<file path="src/rtl/axi_lite_reg_slave_if.sv">
// AXI4-Lite bus bundle between a CPU-side master and a register-bank responder.
// Write (AW/W/B) and read (AR/R) channels are independent.
interface axi_lite_reg_slave_if #(
   parameter int unsigned DW = 32,
   parameter int unsigned AW = 12
);
   logic [AW-1:0]   awaddr;
   logic            awvalid;
   logic            awready;
   logic [DW-1:0]   wdata;
   logic [DW/8-1:0] wstrb;
   logic            wvalid;
   logic            wready;
   logic [1:0]      bresp;
   logic            bvalid;
   logic            bready;
   logic [AW-1:0]   araddr;
   logic            arvalid;
   logic            arready;
   logic [DW-1:0]   rdata;
   logic [1:0]      rresp;
   logic            rvalid;
   logic            rready;

   modport slave (
      input  awaddr, awvalid, wdata, wstrb, wvalid, bready, araddr, arvalid, rready,
      output awready, wready, bresp, bvalid, arready, rdata, rresp, rvalid
   );

   modport master (
      output awaddr, awvalid, wdata, wstrb, wvalid, bready, araddr, arvalid, rready,
      input  awready, wready, bresp, bvalid, arready, rdata, rresp, rvalid
   );
endinterface

</file>
<file path="src/rtl/axi_lite_reg_slave.sv">
// AXI4-Lite register bank: NREG RW control words followed by NSTAT RO status words.
// One outstanding transaction per direction; AW and W may arrive in either order.
module axi_lite_reg_slave #(
   parameter int unsigned DW    = 32,
   parameter int unsigned AW    = 12,
   parameter int unsigned NREG  = 8,
   parameter int unsigned NSTAT = 4
) (
   input  logic                  clk,
   input  logic                  rstn,
   axi_lite_reg_slave_if.slave   bus,
   output logic [NREG*DW-1:0]    ctrl_o,
   input  logic [NSTAT*DW-1:0]   stat_i,
   output logic [NREG-1:0]       wr_pulse_o
);
   localparam int unsigned SW = DW / 8;
   localparam int unsigned LB = $clog2(SW);
   localparam int unsigned IW = AW - LB;

   localparam logic [1:0] RESP_OKAY   = 2'b00;
   localparam logic [1:0] RESP_SLVERR = 2'b10;
   localparam logic [1:0] RESP_DECERR = 2'b11;

   typedef enum logic [1:0] {W_IDLE, W_HOLD_AW, W_HOLD_W, W_RESP} wr_state_t;
   typedef enum logic       {R_IDLE, R_RESP} rd_state_t;

   wr_state_t wr_state, wr_next;
   rd_state_t rd_state, rd_next;

   logic                       live;
   logic [IW-1:0]              aw_idx_q;
   logic [DW-1:0]              wdata_q;
   logic [SW-1:0]              wstrb_q;
   logic [NREG-1:0][DW-1:0]    ctrl_q;
   logic [1:0]                 bresp_q;
   logic [DW-1:0]              rdata_q;
   logic [1:0]                 rresp_q;

   logic                       aw_hs, w_hs, ar_hs, commit;
   logic [IW-1:0]              c_idx;
   logic [DW-1:0]              c_data;
   logic [SW-1:0]              c_strb;
   logic [1:0]                 c_resp;
   logic [IW-1:0]              r_idx;
   logic [DW-1:0]              r_data;
   logic [1:0]                 r_resp;

   logic                       unused_addr_bits;
   assign unused_addr_bits = ^{bus.awaddr[LB-1:0], bus.araddr[LB-1:0]};

   // Keeps every ready low until the first edge after reset release.
   always_ff @(posedge clk or negedge rstn) begin
      if (!rstn) live <= 1'b0;
      else       live <= 1'b1;
   end

   assign bus.awready = live && (wr_state == W_IDLE || wr_state == W_HOLD_W);
   assign bus.wready  = live && (wr_state == W_IDLE || wr_state == W_HOLD_AW);
   assign bus.bvalid  = (wr_state == W_RESP);
   assign bus.bresp   = bresp_q;
   assign bus.arready = live && (rd_state == R_IDLE);
   assign bus.rvalid  = (rd_state == R_RESP);
   assign bus.rdata   = rdata_q;
   assign bus.rresp   = rresp_q;
   assign ctrl_o      = ctrl_q;

   assign aw_hs = bus.awvalid && bus.awready;
   assign w_hs  = bus.wvalid  && bus.wready;
   assign ar_hs = bus.arvalid && bus.arready;

   always_ff @(posedge clk or negedge rstn) begin
      if (!rstn) begin
         wr_state <= W_IDLE;
         rd_state <= R_IDLE;
      end else begin
         wr_state <= wr_next;
         rd_state <= rd_next;
      end
   end

   always_comb begin
      wr_next = wr_state;
      commit  = 1'b0;
      case (wr_state)
         W_IDLE: begin
            if (aw_hs && w_hs) commit  = 1'b1;
            else if (aw_hs)    wr_next = W_HOLD_AW;
            else if (w_hs)     wr_next = W_HOLD_W;
         end
         W_HOLD_AW: if (w_hs)       commit  = 1'b1;
         W_HOLD_W:  if (aw_hs)      commit  = 1'b1;
         W_RESP:    if (bus.bready) wr_next = W_IDLE;
         default:                   wr_next = W_IDLE;
      endcase
      if (commit) wr_next = W_RESP;
   end

   // The second handshake's live bus values bypass the holding registers.
   always_comb begin
      c_idx  = aw_hs ? bus.awaddr[AW-1:LB] : aw_idx_q;
      c_data = w_hs  ? bus.wdata : wdata_q;
      c_strb = w_hs  ? bus.wstrb : wstrb_q;
      if (32'(c_idx) < NREG)              c_resp = RESP_OKAY;
      else if (32'(c_idx) < NREG + NSTAT) c_resp = RESP_SLVERR;
      else                                c_resp = RESP_DECERR;
   end

   always_ff @(posedge clk or negedge rstn) begin
      if (!rstn) begin
         aw_idx_q   <= '0;
         wdata_q    <= '0;
         wstrb_q    <= '0;
         ctrl_q     <= '0;
         bresp_q    <= '0;
         wr_pulse_o <= '0;
      end else begin
         wr_pulse_o <= '0;
         if (aw_hs) aw_idx_q <= bus.awaddr[AW-1:LB];
         if (w_hs) begin
            wdata_q <= bus.wdata;
            wstrb_q <= bus.wstrb;
         end
         if (commit) begin
            bresp_q <= c_resp;
            for (int unsigned k = 0; k < NREG; k++) begin
               if (c_resp == RESP_OKAY && 32'(c_idx) == k) begin
                  wr_pulse_o[k] <= 1'b1;
                  for (int unsigned b = 0; b < SW; b++) begin
                     if (c_strb[b]) ctrl_q[k][b*8 +: 8] <= c_data[b*8 +: 8];
                  end
               end
            end
         end
      end
   end

   always_comb begin
      rd_next = rd_state;
      case (rd_state)
         R_IDLE:  if (ar_hs)      rd_next = R_RESP;
         R_RESP:  if (bus.rready) rd_next = R_IDLE;
         default:                 rd_next = R_IDLE;
      endcase
   end

   always_comb begin
      r_idx  = bus.araddr[AW-1:LB];
      r_data = '0;
      r_resp = RESP_DECERR;
      for (int unsigned k = 0; k < NREG; k++) begin
         if (32'(r_idx) == k) begin
            r_data = ctrl_q[k];
            r_resp = RESP_OKAY;
         end
      end
      for (int unsigned k = 0; k < NSTAT; k++) begin
         if (32'(r_idx) == NREG + k) begin
            r_data = stat_i[k*DW +: DW];
            r_resp = RESP_OKAY;
         end
      end
   end

   // ctrl_q is read before any same-edge commit lands, so reads see the old value.
   always_ff @(posedge clk or negedge rstn) begin
      if (!rstn) begin
         rdata_q <= '0;
         rresp_q <= '0;
      end else if (ar_hs) begin
         rdata_q <= r_data;
         rresp_q <= r_resp;
      end
   end
endmodule

</file>
<file path="src/flat_wrapper.sv">
// flat-port wrapper written by rule: the top's interface ports become plain ports
module axi_lite_reg_slave_flat 
#(
   parameter int unsigned DW    = 32,
   parameter int unsigned AW    = 12,
   parameter int unsigned NREG  = 8,
   parameter int unsigned NSTAT = 4
)
  (clk, rstn, ctrl_o, stat_i, wr_pulse_o, bus_awaddr, bus_awvalid, bus_wdata, bus_wstrb, bus_wvalid, bus_bready, bus_araddr, bus_arvalid, bus_rready, bus_awready, bus_wready, bus_bresp, bus_bvalid, bus_arready, bus_rdata, bus_rresp, bus_rvalid);
  axi_lite_reg_slave_if #(.DW(DW), .AW(AW)) bus_i ();
  input  logic clk;
  input  logic rstn;
  output logic [NREG*DW-1:0] ctrl_o;
  input  logic [NSTAT*DW-1:0] stat_i;
  output logic [NREG-1:0] wr_pulse_o;
  input wire logic [$bits(bus_i.awaddr)-1:0] bus_awaddr;
  input wire logic [$bits(bus_i.awvalid)-1:0] bus_awvalid;
  input wire logic [$bits(bus_i.wdata)-1:0] bus_wdata;
  input wire logic [$bits(bus_i.wstrb)-1:0] bus_wstrb;
  input wire logic [$bits(bus_i.wvalid)-1:0] bus_wvalid;
  input wire logic [$bits(bus_i.bready)-1:0] bus_bready;
  input wire logic [$bits(bus_i.araddr)-1:0] bus_araddr;
  input wire logic [$bits(bus_i.arvalid)-1:0] bus_arvalid;
  input wire logic [$bits(bus_i.rready)-1:0] bus_rready;
  output wire logic [$bits(bus_i.awready)-1:0] bus_awready;
  output wire logic [$bits(bus_i.wready)-1:0] bus_wready;
  output wire logic [$bits(bus_i.bresp)-1:0] bus_bresp;
  output wire logic [$bits(bus_i.bvalid)-1:0] bus_bvalid;
  output wire logic [$bits(bus_i.arready)-1:0] bus_arready;
  output wire logic [$bits(bus_i.rdata)-1:0] bus_rdata;
  output wire logic [$bits(bus_i.rresp)-1:0] bus_rresp;
  output wire logic [$bits(bus_i.rvalid)-1:0] bus_rvalid;
  assign bus_i.awaddr = bus_awaddr;
  assign bus_i.awvalid = bus_awvalid;
  assign bus_i.wdata = bus_wdata;
  assign bus_i.wstrb = bus_wstrb;
  assign bus_i.wvalid = bus_wvalid;
  assign bus_i.bready = bus_bready;
  assign bus_i.araddr = bus_araddr;
  assign bus_i.arvalid = bus_arvalid;
  assign bus_i.rready = bus_rready;
  assign bus_awready = bus_i.awready;
  assign bus_wready = bus_i.wready;
  assign bus_bresp = bus_i.bresp;
  assign bus_bvalid = bus_i.bvalid;
  assign bus_arready = bus_i.arready;
  assign bus_rdata = bus_i.rdata;
  assign bus_rresp = bus_i.rresp;
  assign bus_rvalid = bus_i.rvalid;
  axi_lite_reg_slave #(.DW(DW), .AW(AW), .NREG(NREG), .NSTAT(NSTAT)) u_core (.clk(clk), .rstn(rstn), .bus(bus_i), .ctrl_o(ctrl_o), .stat_i(stat_i), .wr_pulse_o(wr_pulse_o));
endmodule
</file>
<file path="config.mk">
export PLATFORM = ihp-sg13g2
export DESIGN_NAME = axi_lite_reg_slave_flat
export DESIGN_NICKNAME = d
export VERILOG_FILES = /design/src/rtl/axi_lite_reg_slave_if.sv /design/src/rtl/axi_lite_reg_slave.sv /design/src/flat_wrapper.sv
export SDC_FILE = /design/constraint.sdc
export NUM_CORES = 1
export LEC_CHECK = 0
export ABC_AREA = 1
export BUFFER_PORTS_ARGS = -buffer_cell sg13g2_buf_2
export CAP_MARGIN = 0
export CORE_UTILIZATION = 23
export CTS_BUF_LIST = sg13g2_buf_8
export DETAILED_ROUTE_END_ITERATION = 8
export GPL_TIMING_DRIVEN = 0
export SYNTH_ARGS = -nofsm -noshare
export SYNTH_HDL_FRONTEND = slang
export SYNTH_SLANG_ARGS = --single-unit
</file>
<file path="constraint.sdc">
create_clock -name clk -period 1.6 [get_ports clk]
set_input_delay 0.32 -clock clk [delete_from_list [all_inputs] [get_ports clk]]
set_output_delay 0.32 -clock clk [all_outputs]
set_load 0.05 [all_outputs]
</file>
==> results of run 1 <==
## stage by stage
stage,setup TNS (ns),std cells,hold slack [ns]
finish,-55.45,3202,0.124
global route,-86.37,3202,0.0718
CTS,-65.67,3178,0.0864
detailed placement,-345.24,3053,0.290
global placement,-1312.30,2786,0.284
floorplan,0,2293,0.286
## how the worst max path moves through the flow
stage	start	end	slack (ns)	cells after the start
2_1_floorplan	u_core.wr_state[0]	u_core.ctrl_o[216]	0.05	13
4_1_cts	u_core.wr_state[0]	u_core.ctrl_o[114]	-0.32	15
5_1_grt	u_core.wr_state[0]	u_core.ctrl_o[83]	-0.40	15
6_report	u_core.wr_state[0]	u_core.ctrl_o[83]	-0.29	15
3_3_place_gp	rstn	u_core.bus.rdata[28]	-3.64	1
3_5_place_dp	bus_awvalid	u_core.ctrl_o[31]	-1.33	15
## metal layers
layer / GRT usage / vias to the layer above
Metal2: 0.264 / 10800
Metal1: - / 9843
Metal4: 0.0171 / 115
Metal3: 0.200 / 1420
Metal5: 0.00284 / -
## flip-flops by register name, summed over array words and instances, names as in the netlist, 2 cells and up
register,flops
u_core.wr_state,2
u_core.wdata_q,32
u_core.aw_idx_q,10
u_core.wr_pulse_o,8
u_core.bus.rdata,32
u_core.bus.bresp,2
u_core.wstrb_q,4
u_core.ctrl_o,256
## layout by cell type (no fill, tap or decap), types with 3 or more instances in the layout
master,n
nand2_2,525
buf_8,230
nor2b_2,17
inv_1,83
nand3_1,330
nor3_1,33
inv_2,3
dfrbpq_1,347
nor2_2,33
nor2b_1,115
buf_16,92
o21ai_1,75
nor3_2,4
buf_4,76
nor4_1,4
nand2_1,52
and2_1,8
mux2_2,5
buf_1,192
mux2_1,32
buf_2,567
inv_4,3
nand4_1,256
nor2_1,105
nand2b_1,8
## power groups by stage
stage	combinational [uW]	clock, uW	sequential [uW]
detailed placement	6790	0	13400
floorplan	3020	0	13800
global placement	5790	0	13500
CTS	8390	5190	13200
global route	9570	5500	13300
finish	9200	5280	13200
## worst max-delay path, delay by kind of cell, from the launching register on
family / cells / cell delay [ns]
compound gates: 1 / 0.10
buf+inv: 9 / 0.80
flops: 1 / 0.21
simple gates: 5 / 0.63
## final cells by class
class	instances	area, sq um	share of cell area
Sequential cell	349	17100	0.335
Multi-Input combinational cell	1605	16200	0.317
Timing Repair Buffer	862	11100	0.218
Buffer	237	4750	0.0930
Clock buffer	58	1370	0.0268
Inverter	85	492	0.00963
Clock inverter	5	32.7	0.000640
Tie cell	1	7.26	0.000142
## cells by family (layout without fill, tap and decap cells)
group           count (synthesis)  in the layout  synth area share
flops                         349            349             0.461
mux                            37             37            0.0181
buf+inv                       338           1247             0.110
simple gates                 1491           1491             0.392
compound gates                 77             77            0.0188
other cells                     1              1          0.000196
## timing repair
item | CTS | global route
gates resized for setup | 592 | 212
pin swaps | 194 | 248
setup buffers | 71 | 52
endpoints found under the setup margin | 341 | 350
==> flow_summary.ini, run 1 <==
[run_status]
status = finished, violations left
violations = setup timing

[setup_path]
crit_chain = inv_8 > nand3_1 > buf_8 > buf_16 > o21ai_1 > buf_1 > nand2_2 > nor3_2 > buf_8 > buf_16 > buf_16 > buf_16 > buf_16 > nand4_1 > nand2_2
cp-start-kind = flop
worst-path-max-fanout = 8
rr_endpoint = u_core.ctrl_o[83]
r2r-start = u_core.wr_state[0]
r2r_cells = 15
critPathArrivalTime_ns = 2.09
critPathKind = flop to flop
r2r_setup_slack_ns = -0.29
worstPathRequired_ns = 1.80
crit_path_frequent_cell = buf_16
crit_path_end_kind = flop
max_stage_delay_ns = 0.23
critical-path-slowest-cell = nor3_2

[hold_path]
hold_path_depth = 2
hp-class = input port to flop
holdPathEnd = u_core.bus.rvalid
hp-start = bus_rready

[synthesis]
synth_warnings = 1
synth_area_sq_um = 37100
synth_cells = 2293
synth_nets = 2488
syn_area_per_cell_sq_um = 16.2
synth_common_cells = 495 x nand2_2, 349 x dfrbpq_1, 330 x nand3_1
synth_top_area_share = 0.461
ys_seq_elements = 349
synth_cell_types = 26
synth_top_area_cell = dfrbpq_1
seq_area_frac_synth = 0.461
synth.most_common_cell = nand2_2
synth.area.top_cells = dfrbpq_1 46%, nand2_2 15%, nand3_1 8.1%
synth_flop_cell = dfrbpq_1

[floorplanning]
fp.dieArea_sq_um = 191000
io_pins = 500
die_h_um = 437
initial_core_util = 0.233
well_tap_count = 0
design.core.area_sq_um = 159000
dieWidth_um = 437
rows = 105

[timing]
final.setup.worst_slack_ns = -0.291
finalSetupViolCount = 267
slew_headroom = 0.867
min_period_over_period = 1.18
final-max-slew-violation-count = 0
fmax_mhz = 529
finalHoldViolCount = 0
clock_skew_ns = 0.0207
fanout_violations = 0
worst_pin_slew_ns = 0.334
period_needed_ns = 1.89
rsz0062_at_grt = true

[clock_network]
clock_sinks = 349
cts_hold_buf = 0
clkTransAtPathRegs_ns = 0.03
cts_tree = built
cts_buffers = 54
cts.path.max_buffers = 3
htree_levels = 3
insertion_delay_ns = 0.33
root_buffer = buf_8

[final_layout]
area_delta_synth_final_pct = 37.7
post-route-util = 0.321
drive_above_1_share = 0.487
design_area_sq_um = 51100
layout.nets = 3390
n_fill_cell = 10500
num_antenna_cells = 0

[global_route]
grt_pass1_vias = 21400
antenna_found_initial = 2
overflow = 0
grt_max_degree = 9
grt_pass1_wl_mm = 232
track_usage = 0.119

[route]
wl_mm = 183
drtIter0Drc = 2437
drc = 0
top_layer = Metal5
wl_per_cell_um = 57.1
ant_nets = 0
route.metal4.wl_mm = 16.5
via_per_inst = 6.92
dr.pass1.iters = 7
wirelength_metal2_mm = 81.0
wl_metal3_mm = 83.0
vias = 22100

[run]
maxCapViolations = 0

[power_and_ir_drop]
swShare = 0.293
seqPwrFrac = 0.478
p_switching_uw = 8120
pwr-share-clk = 0.190
combPwrFrac = 0.332
p_int_uw = 19600
p_per_area_nw_per_um2 = 543
ir_drop_mv = 13.4
p_leak_uw = 7.21
finalPower_uw = 27700

[placed_design]
postPlaceCellArea_sq_um = 43500
place_ws_ns = -1.33
place.gp.congestion = 0.556
dpl.hpwl_mm = 152
port_buffers = 493
Power figures use the tool's default switching activity.
==> run 2, diff against run 1 <==
- CELL_PAD_IN_SITES_DETAIL_PLACEMENT: not set -> 1
- CELL_PAD_IN_SITES_GLOBAL_PLACEMENT: not set -> 1
- PLACE_DENSITY_LB_ADDON: not set -> 0.1
- RECOVER_POWER: not set -> 100
==> run 2 against run 1 <==
Against the previous run:
- the run ends with fanout limit, setup timing unresolved
- design area fell by 1.9%
- worst setup slack got worse by 0.17 ns
- register-to-register slack lost 0.17 ns
- die area did not move
- fmax decreased by 8.3%
- wire length up 5.5%
- sequential share of layout area is 0.66 points higher
- via count shrank 5.8%
- clock-buffer cell count decreased by 1
- non-clock buffer count is 25 lower
- global-route usage grew 0.84 points
- critical path type unchanged
- critical endpoint is now u_core.ctrl_o[26]
==> flow_summary.ini, run 2 (same netlist as run 1, synthesis figures left out) <==
[placed_design]
dpl.cell_count = 3053
place.gp.congestion = 0.525
dpl.hpwl_mm = 163
place_ws_ns = -1.70
port_buffers = 493

[global_route]
antenna_found_initial = 4
grt_pass1_wl_mm = 247
grt_pass1_vias = 21800
track_usage = 0.128
overflow = 0
grt_max_degree = 9

[timing]
fanout_violations = 2
worst_pin_slew_ns = 0.406
finalSetupViolCount = 267
clock_skew_ns = 0.0190
slew_headroom = 0.838
fmax_mhz = 485
rsz0062_at_grt = true
final-max-slew-violation-count = 0
final.setup.worst_slack_ns = -0.461
min_period_over_period = 1.29
finalHoldViolCount = 0
period_needed_ns = 2.06

[power_and_ir_drop]
p_int_uw = 18900
p_leak_uw = 7.01
combPwrFrac = 0.319
ir_drop_mv = 10.3
pwr-share-clk = 0.196
p_switching_uw = 8410
swShare = 0.307
seqPwrFrac = 0.484
p_per_area_nw_per_um2 = 546

[hold_path]
hold_path_depth = 2
hp-class = input port to flop
hp-start = bus_rready
holdPathEnd = u_core.bus.rvalid

[setup_path]
max_stage_delay_ns = 0.25
r2r_cells = 17
r2r_setup_slack_ns = -0.46
r2r-start = u_core.wr_state[0]
path_buf_inv = 11
worstPathRequired_ns = 1.81
crit_chain = inv_8 > nand3_1 > buf_8 > buf_16 > buf_16 > buf_16 > buf_1 > o21ai_1 > nand3_1 > buf_4 > nor2b_2 > buf_8 > buf_16 > buf_4 > buf_1 > nand4_1 > nand2_2
rr_endpoint = u_core.ctrl_o[26]
critPathArrivalTime_ns = 2.27
cp-start-kind = flop
crit_path_end_kind = flop
crit_family = buffers and inverters
crit_path_frequent_cell = buf_16
critPathKind = flop to flop
worst-path-max-fanout = 8
critical-path-slowest-cell = nand4_1

[floorplanning]
design.core.area_sq_um = 159000
well_tap_count = 0
io_pins = 500
initial_core_util = 0.233
dieWidth_um = 437
die_h_um = 437
rows = 105
fp.dieArea_sq_um = 191000

[final_layout]
drive_above_1_share = 0.488
layout_common_cells = 588 x buf_2, 526 x nand2_2, 348 x dfrbpq_1
n_fill_cell = 11400
final_common_cell = buf_2
final_cell_count_no_fill = 3188
layout.nets = 3366
largest_reg_flops = 256
area_delta_synth_final_pct = 35.0

[clock_network]
htree_levels = 3
clkTransAtPathRegs_ns = 0.04
cts_hold_buf = 0
cts_buffers = 55
cts.path.max_buffers = 3
cts_tree = built
clock_sinks = 349
root_buffer = buf_8
insertion_delay_ns = 0.34

[route]
vias = 20900
wl_metal3_mm = 89.4
ant_nets = 0
drc = 0
wirelength_metal2_mm = 95.9
drtIter0Drc = 1481
route.metal4.wl_mm = 7.39
wl_per_cell_um = 60.5
dr.pass1.iters = 4
via_per_inst = 6.54
wl_mm = 193

[run_status]
violations = fanout limit, setup timing
status = finished, violations left

[run]
maxCapViolations = 0
==> run 2: changes by cell type in the layout (fill, tap and decap cells not counted), moves of 9 or more <==
cell / previous run / this run
mux2_2: 5 / 14
buf_4: 76 / 92
buf_16: 92 / 81
buf_2: 567 / 588
buf_8: 230 / 194
buf_1: 192 / 176
mux2_1: 32 / 23
==> run 2: power groups by stage <==
| stage | clock network [uW] | logic, uW | registers, uW |
|---|---|---|---|
| finish | 5370 | 8730 | 13300 |
| global route | 5680 | 9310 | 13300 |
| CTS | 5340 | 8270 | 13300 |
| detailed placement | 0 | 7310 | 13400 |
| global placement | 0 | 6070 | 13500 |
| floorplan | 0 | 3020 | 13800 |
==> run 2: what timing repair did <==
action / in CTS / in global routing
pin swaps: 187 / 112
setup buffers: 61 / 31
endpoints found under the setup margin: 359 / 328
resized for setup: 542 / 154
==> run 2: final cells by class <==
type | count | area, sq um | area share
sequential | 349 | 17100 | 0.341
multi-input combinational | 1605 | 16200 | 0.323
timing repair buffer | 846 | 10600 | 0.212
buffer | 228 | 4240 | 0.0846
clock buffer | 57 | 1340 | 0.0268
inverter | 85 | 488 | 0.00975
clock inverter | 12 | 76.2 | 0.00152
antenna | 5 | 27.2 | 0.000543
tie | 1 | 7.26 | 0.000145
==> run 2: worst max path at each step <==
stage | start | end | cells after the start
floorplan | u_core.wr_state[0] | u_core.ctrl_o[216] | 13
global placement | rstn | u_core.bus.rdata[28] | 1
detailed placement | bus_awvalid | u_core.ctrl_o[31] | 16
CTS | u_core.wr_state[0] | u_core.ctrl_o[82] | 16
global route | u_core.wr_state[0] | u_core.ctrl_o[82] | 16
finish | u_core.wr_state[0] | u_core.ctrl_o[26] | 17
==> run 2: per-stage QoR <==
stage | total power (uW) | hold WS [ns] | TNS (ns) | util | cell area, sq um
3_5_place_dp | 20700 | 0.290 | -469.45 | 0.273 | 43500
3_3_place_gp | 19600 | 0.292 | -1408.19 | 0.261 | 41600
5_1_grt | 28300 | 0.0244 | -131.71 | 0.314 | 50100
2_1_floorplan | 16800 | 0.286 | 0 | - | 37100
4_1_cts | 26900 | 0.0617 | -109.74 | 0.307 | 48800
6_report | 27400 | 0.120 | -83.09 | 0.314 | 50100
==> run 2: per-layer routing <==
metal	global-route usage	part of all wire
Metal5	0	0.00079
Metal3	0.214	0.46
Metal4	0.00726	0.038
Metal2	0.296	0.50
==> run 3, diff against run 2 <==
- REMOVE_ABC_BUFFERS: not set -> 1
==> run 3 against run 2 <==
Against the previous run:
- the flow finishes with violations (setup timing)
- die area did not move
- clock skew is 0.0016 ns higher
- register-to-register slack improved by 0.19 ns
- via count fell by 3.1%
- critical path type unchanged
- critical endpoint is now u_core.ctrl_o[200]
==> flow_summary.ini, run 3 (same netlist as run 1, synthesis figures left out) <==
[power_and_ir_drop]
ir_drop_mv = 16.2
p_per_area_nw_per_um2 = 538
p_leak_uw = 6.98
finalPower_uw = 27000

[route]
via_per_inst = 6.26
wl_mm = 168
ant_nets = 0
wl_per_cell_um = 52.0
drc = 0
drtIter0Drc = 1079
vias = 20200
dr.pass1.iters = 4

[floorplanning]
rows = 105
dieWidth_um = 437
fp.dieArea_sq_um = 191000
io_pins = 500
design.core.area_sq_um = 159000
well_tap_count = 0
initial_core_util = 0.233
die_h_um = 437

[clock_network]
cts_buffers = 54
cts_tree = built
cts_hold_buf = 0
htree_levels = 3
clock_sinks = 349
clkTransAtPathRegs_ns = 0.04
insertion_delay_ns = 0.34
cts.path.max_buffers = 3
root_buffer = buf_8

[global_route]
grt_pass1_wl_mm = 227
antenna_found_initial = 1
grt_max_degree = 9
use_metal4 = 0.000807
track_usage = 0.112
top_usage_layer = Metal2
use_metal2 = 0.257
metal3_usage = 0.195
grt_pass1_vias = 22100
overflow = 0

[final_layout]
layout.nets = 3419
layout_common_cells = 599 x buf_2, 531 x nand2_2, 346 x dfrbpq_1
final_cell_count_no_fill = 3231
num_antenna_cells = 0
n_fill_cell = 11400
design_area_sq_um = 50200
drive_above_1_share = 0.467
post-route-util = 0.315
largest_reg_flops = 256
area_delta_synth_final_pct = 35.4
final_common_cell = buf_2

[setup_path]
crit_path_end_kind = flop
cp.depth = 17
crit_family = simple AND/OR/NAND/NOR gates
cp-start-kind = flop
critPathKind = flop to flop
startpoint = u_core.wr_state[0]
critical-path-slowest-cell = dfrbpq_2
path_buf_inv = 8
r2r-start = u_core.wr_state[0]
max_stage_delay_ns = 0.22
worst-path-max-fanout = 4
cp-endpoint = u_core.ctrl_o[200]
critPathArrivalTime_ns = 2.09
r2r_setup_slack_ns = -0.27
r2r_cells = 17
worstPathRequired_ns = 1.82
crit_chain = buf_2 > nor2_2 > buf_1 > nand3_1 > nand2_2 > nor2_2 > nand3_1 > nor2b_2 > buf_8 > buf_8 > buf_16 > buf_16 > buf_16 > nand3_1 > buf_4 > nand2_2 > nand2_2
rr_endpoint = u_core.ctrl_o[200]

[timing]
period_needed_ns = 1.87
finalHoldViolCount = 0
final-max-slew-violation-count = 0
slew_headroom = 0.851
rsz0062_at_grt = true
fanout_violations = 0
final.setup.worst_slack_ns = -0.270
clock_skew_ns = 0.0206
worst_pin_slew_ns = 0.375
finalSetupViolCount = 284
fmax_mhz = 535
min_period_over_period = 1.17

[run_status]
status = finished, violations left
violations = setup timing

[placed_design]
place_ws_ns = -2.41
dpl.cell_count = 2904
postPlaceCellArea_sq_um = 40700
dpl.hpwl_mm = 130
place.gp.congestion = 0.551
port_buffers = 495

[hold_path]
hp-class = input port to flop
hp-start = bus_rready

[run]
maxCapViolations = 0
run 3: changes by cell type in the layout (fill, tap and decap cells not counted), moves of 8 or more:
cell and change:
buf_1 +76, buf_2 +11, buf_4 -21, buf_8 -16
mux2_1 +8, mux2_2 -8, nor2_1 +18, nor2_2 -18
run 3: metal layers:
| metal | wire, um | vias to the layer above |
|---|---|---|
| Metal4 | 1690 | 0 |
| Metal5 | 0 | - |
| Metal2 | 86000 | 10100 |
| Metal1 | - | 9900 |
| Metal3 | 80500 | 229 |
run 3: what timing repair did:
action                                  4_1_cts  5_1_grt
gates resized for setup                     688      137
setup buffers                               281       59
pin swaps                                    89       57
endpoints found under the setup margin      387      308
run 3: where the power goes:
part           switching (uW)  internal (uW)  total, uW
Sequential                278          13000      13300
Combinational            4650           3710       8360
Clock                    2660           2730       5390
run 3: cell type report:
cell class | instances | area, sq um | share of cell area
multi-input cells | 1605 | 16100 | 0.321
flip-flops and latches | 349 | 17100 | 0.341
inverters | 85 | 512 | 0.0102
clock buffers | 59 | 1390 | 0.0277
repair buffers | 1128 | 15000 | 0.300
clock inverters | 4 | 23.6 | 0.000470
tie cells | 1 | 7.26 | 0.000144
run 3: per-stage QoR:
| step | hold WS [ns] | setup TNS (ns) |
|---|---|---|
| after floorplan | 0.287 | -984.97 |
| after global placement | 0.291 | -3825.24 |
| after detailed placement | 0.292 | -680.81 |
| after CTS | 0.0496 | -39.04 |
| after global routing | 0.0310 | -94.15 |
| final | 0.112 | -51.67 |
run 3: worst min path at each step:
stage | end | cells past startpoint
finish | u_core.bus.rvalid | 2
detailed placement | u_core.ctrl_o[175] | 2
CTS | u_core.bus.rvalid | 2
global route | u_core.bus.rvalid | 2
global placement | u_core.ctrl_o[241] | 2
floorplan | u_core.aw_idx_q[4] | 2
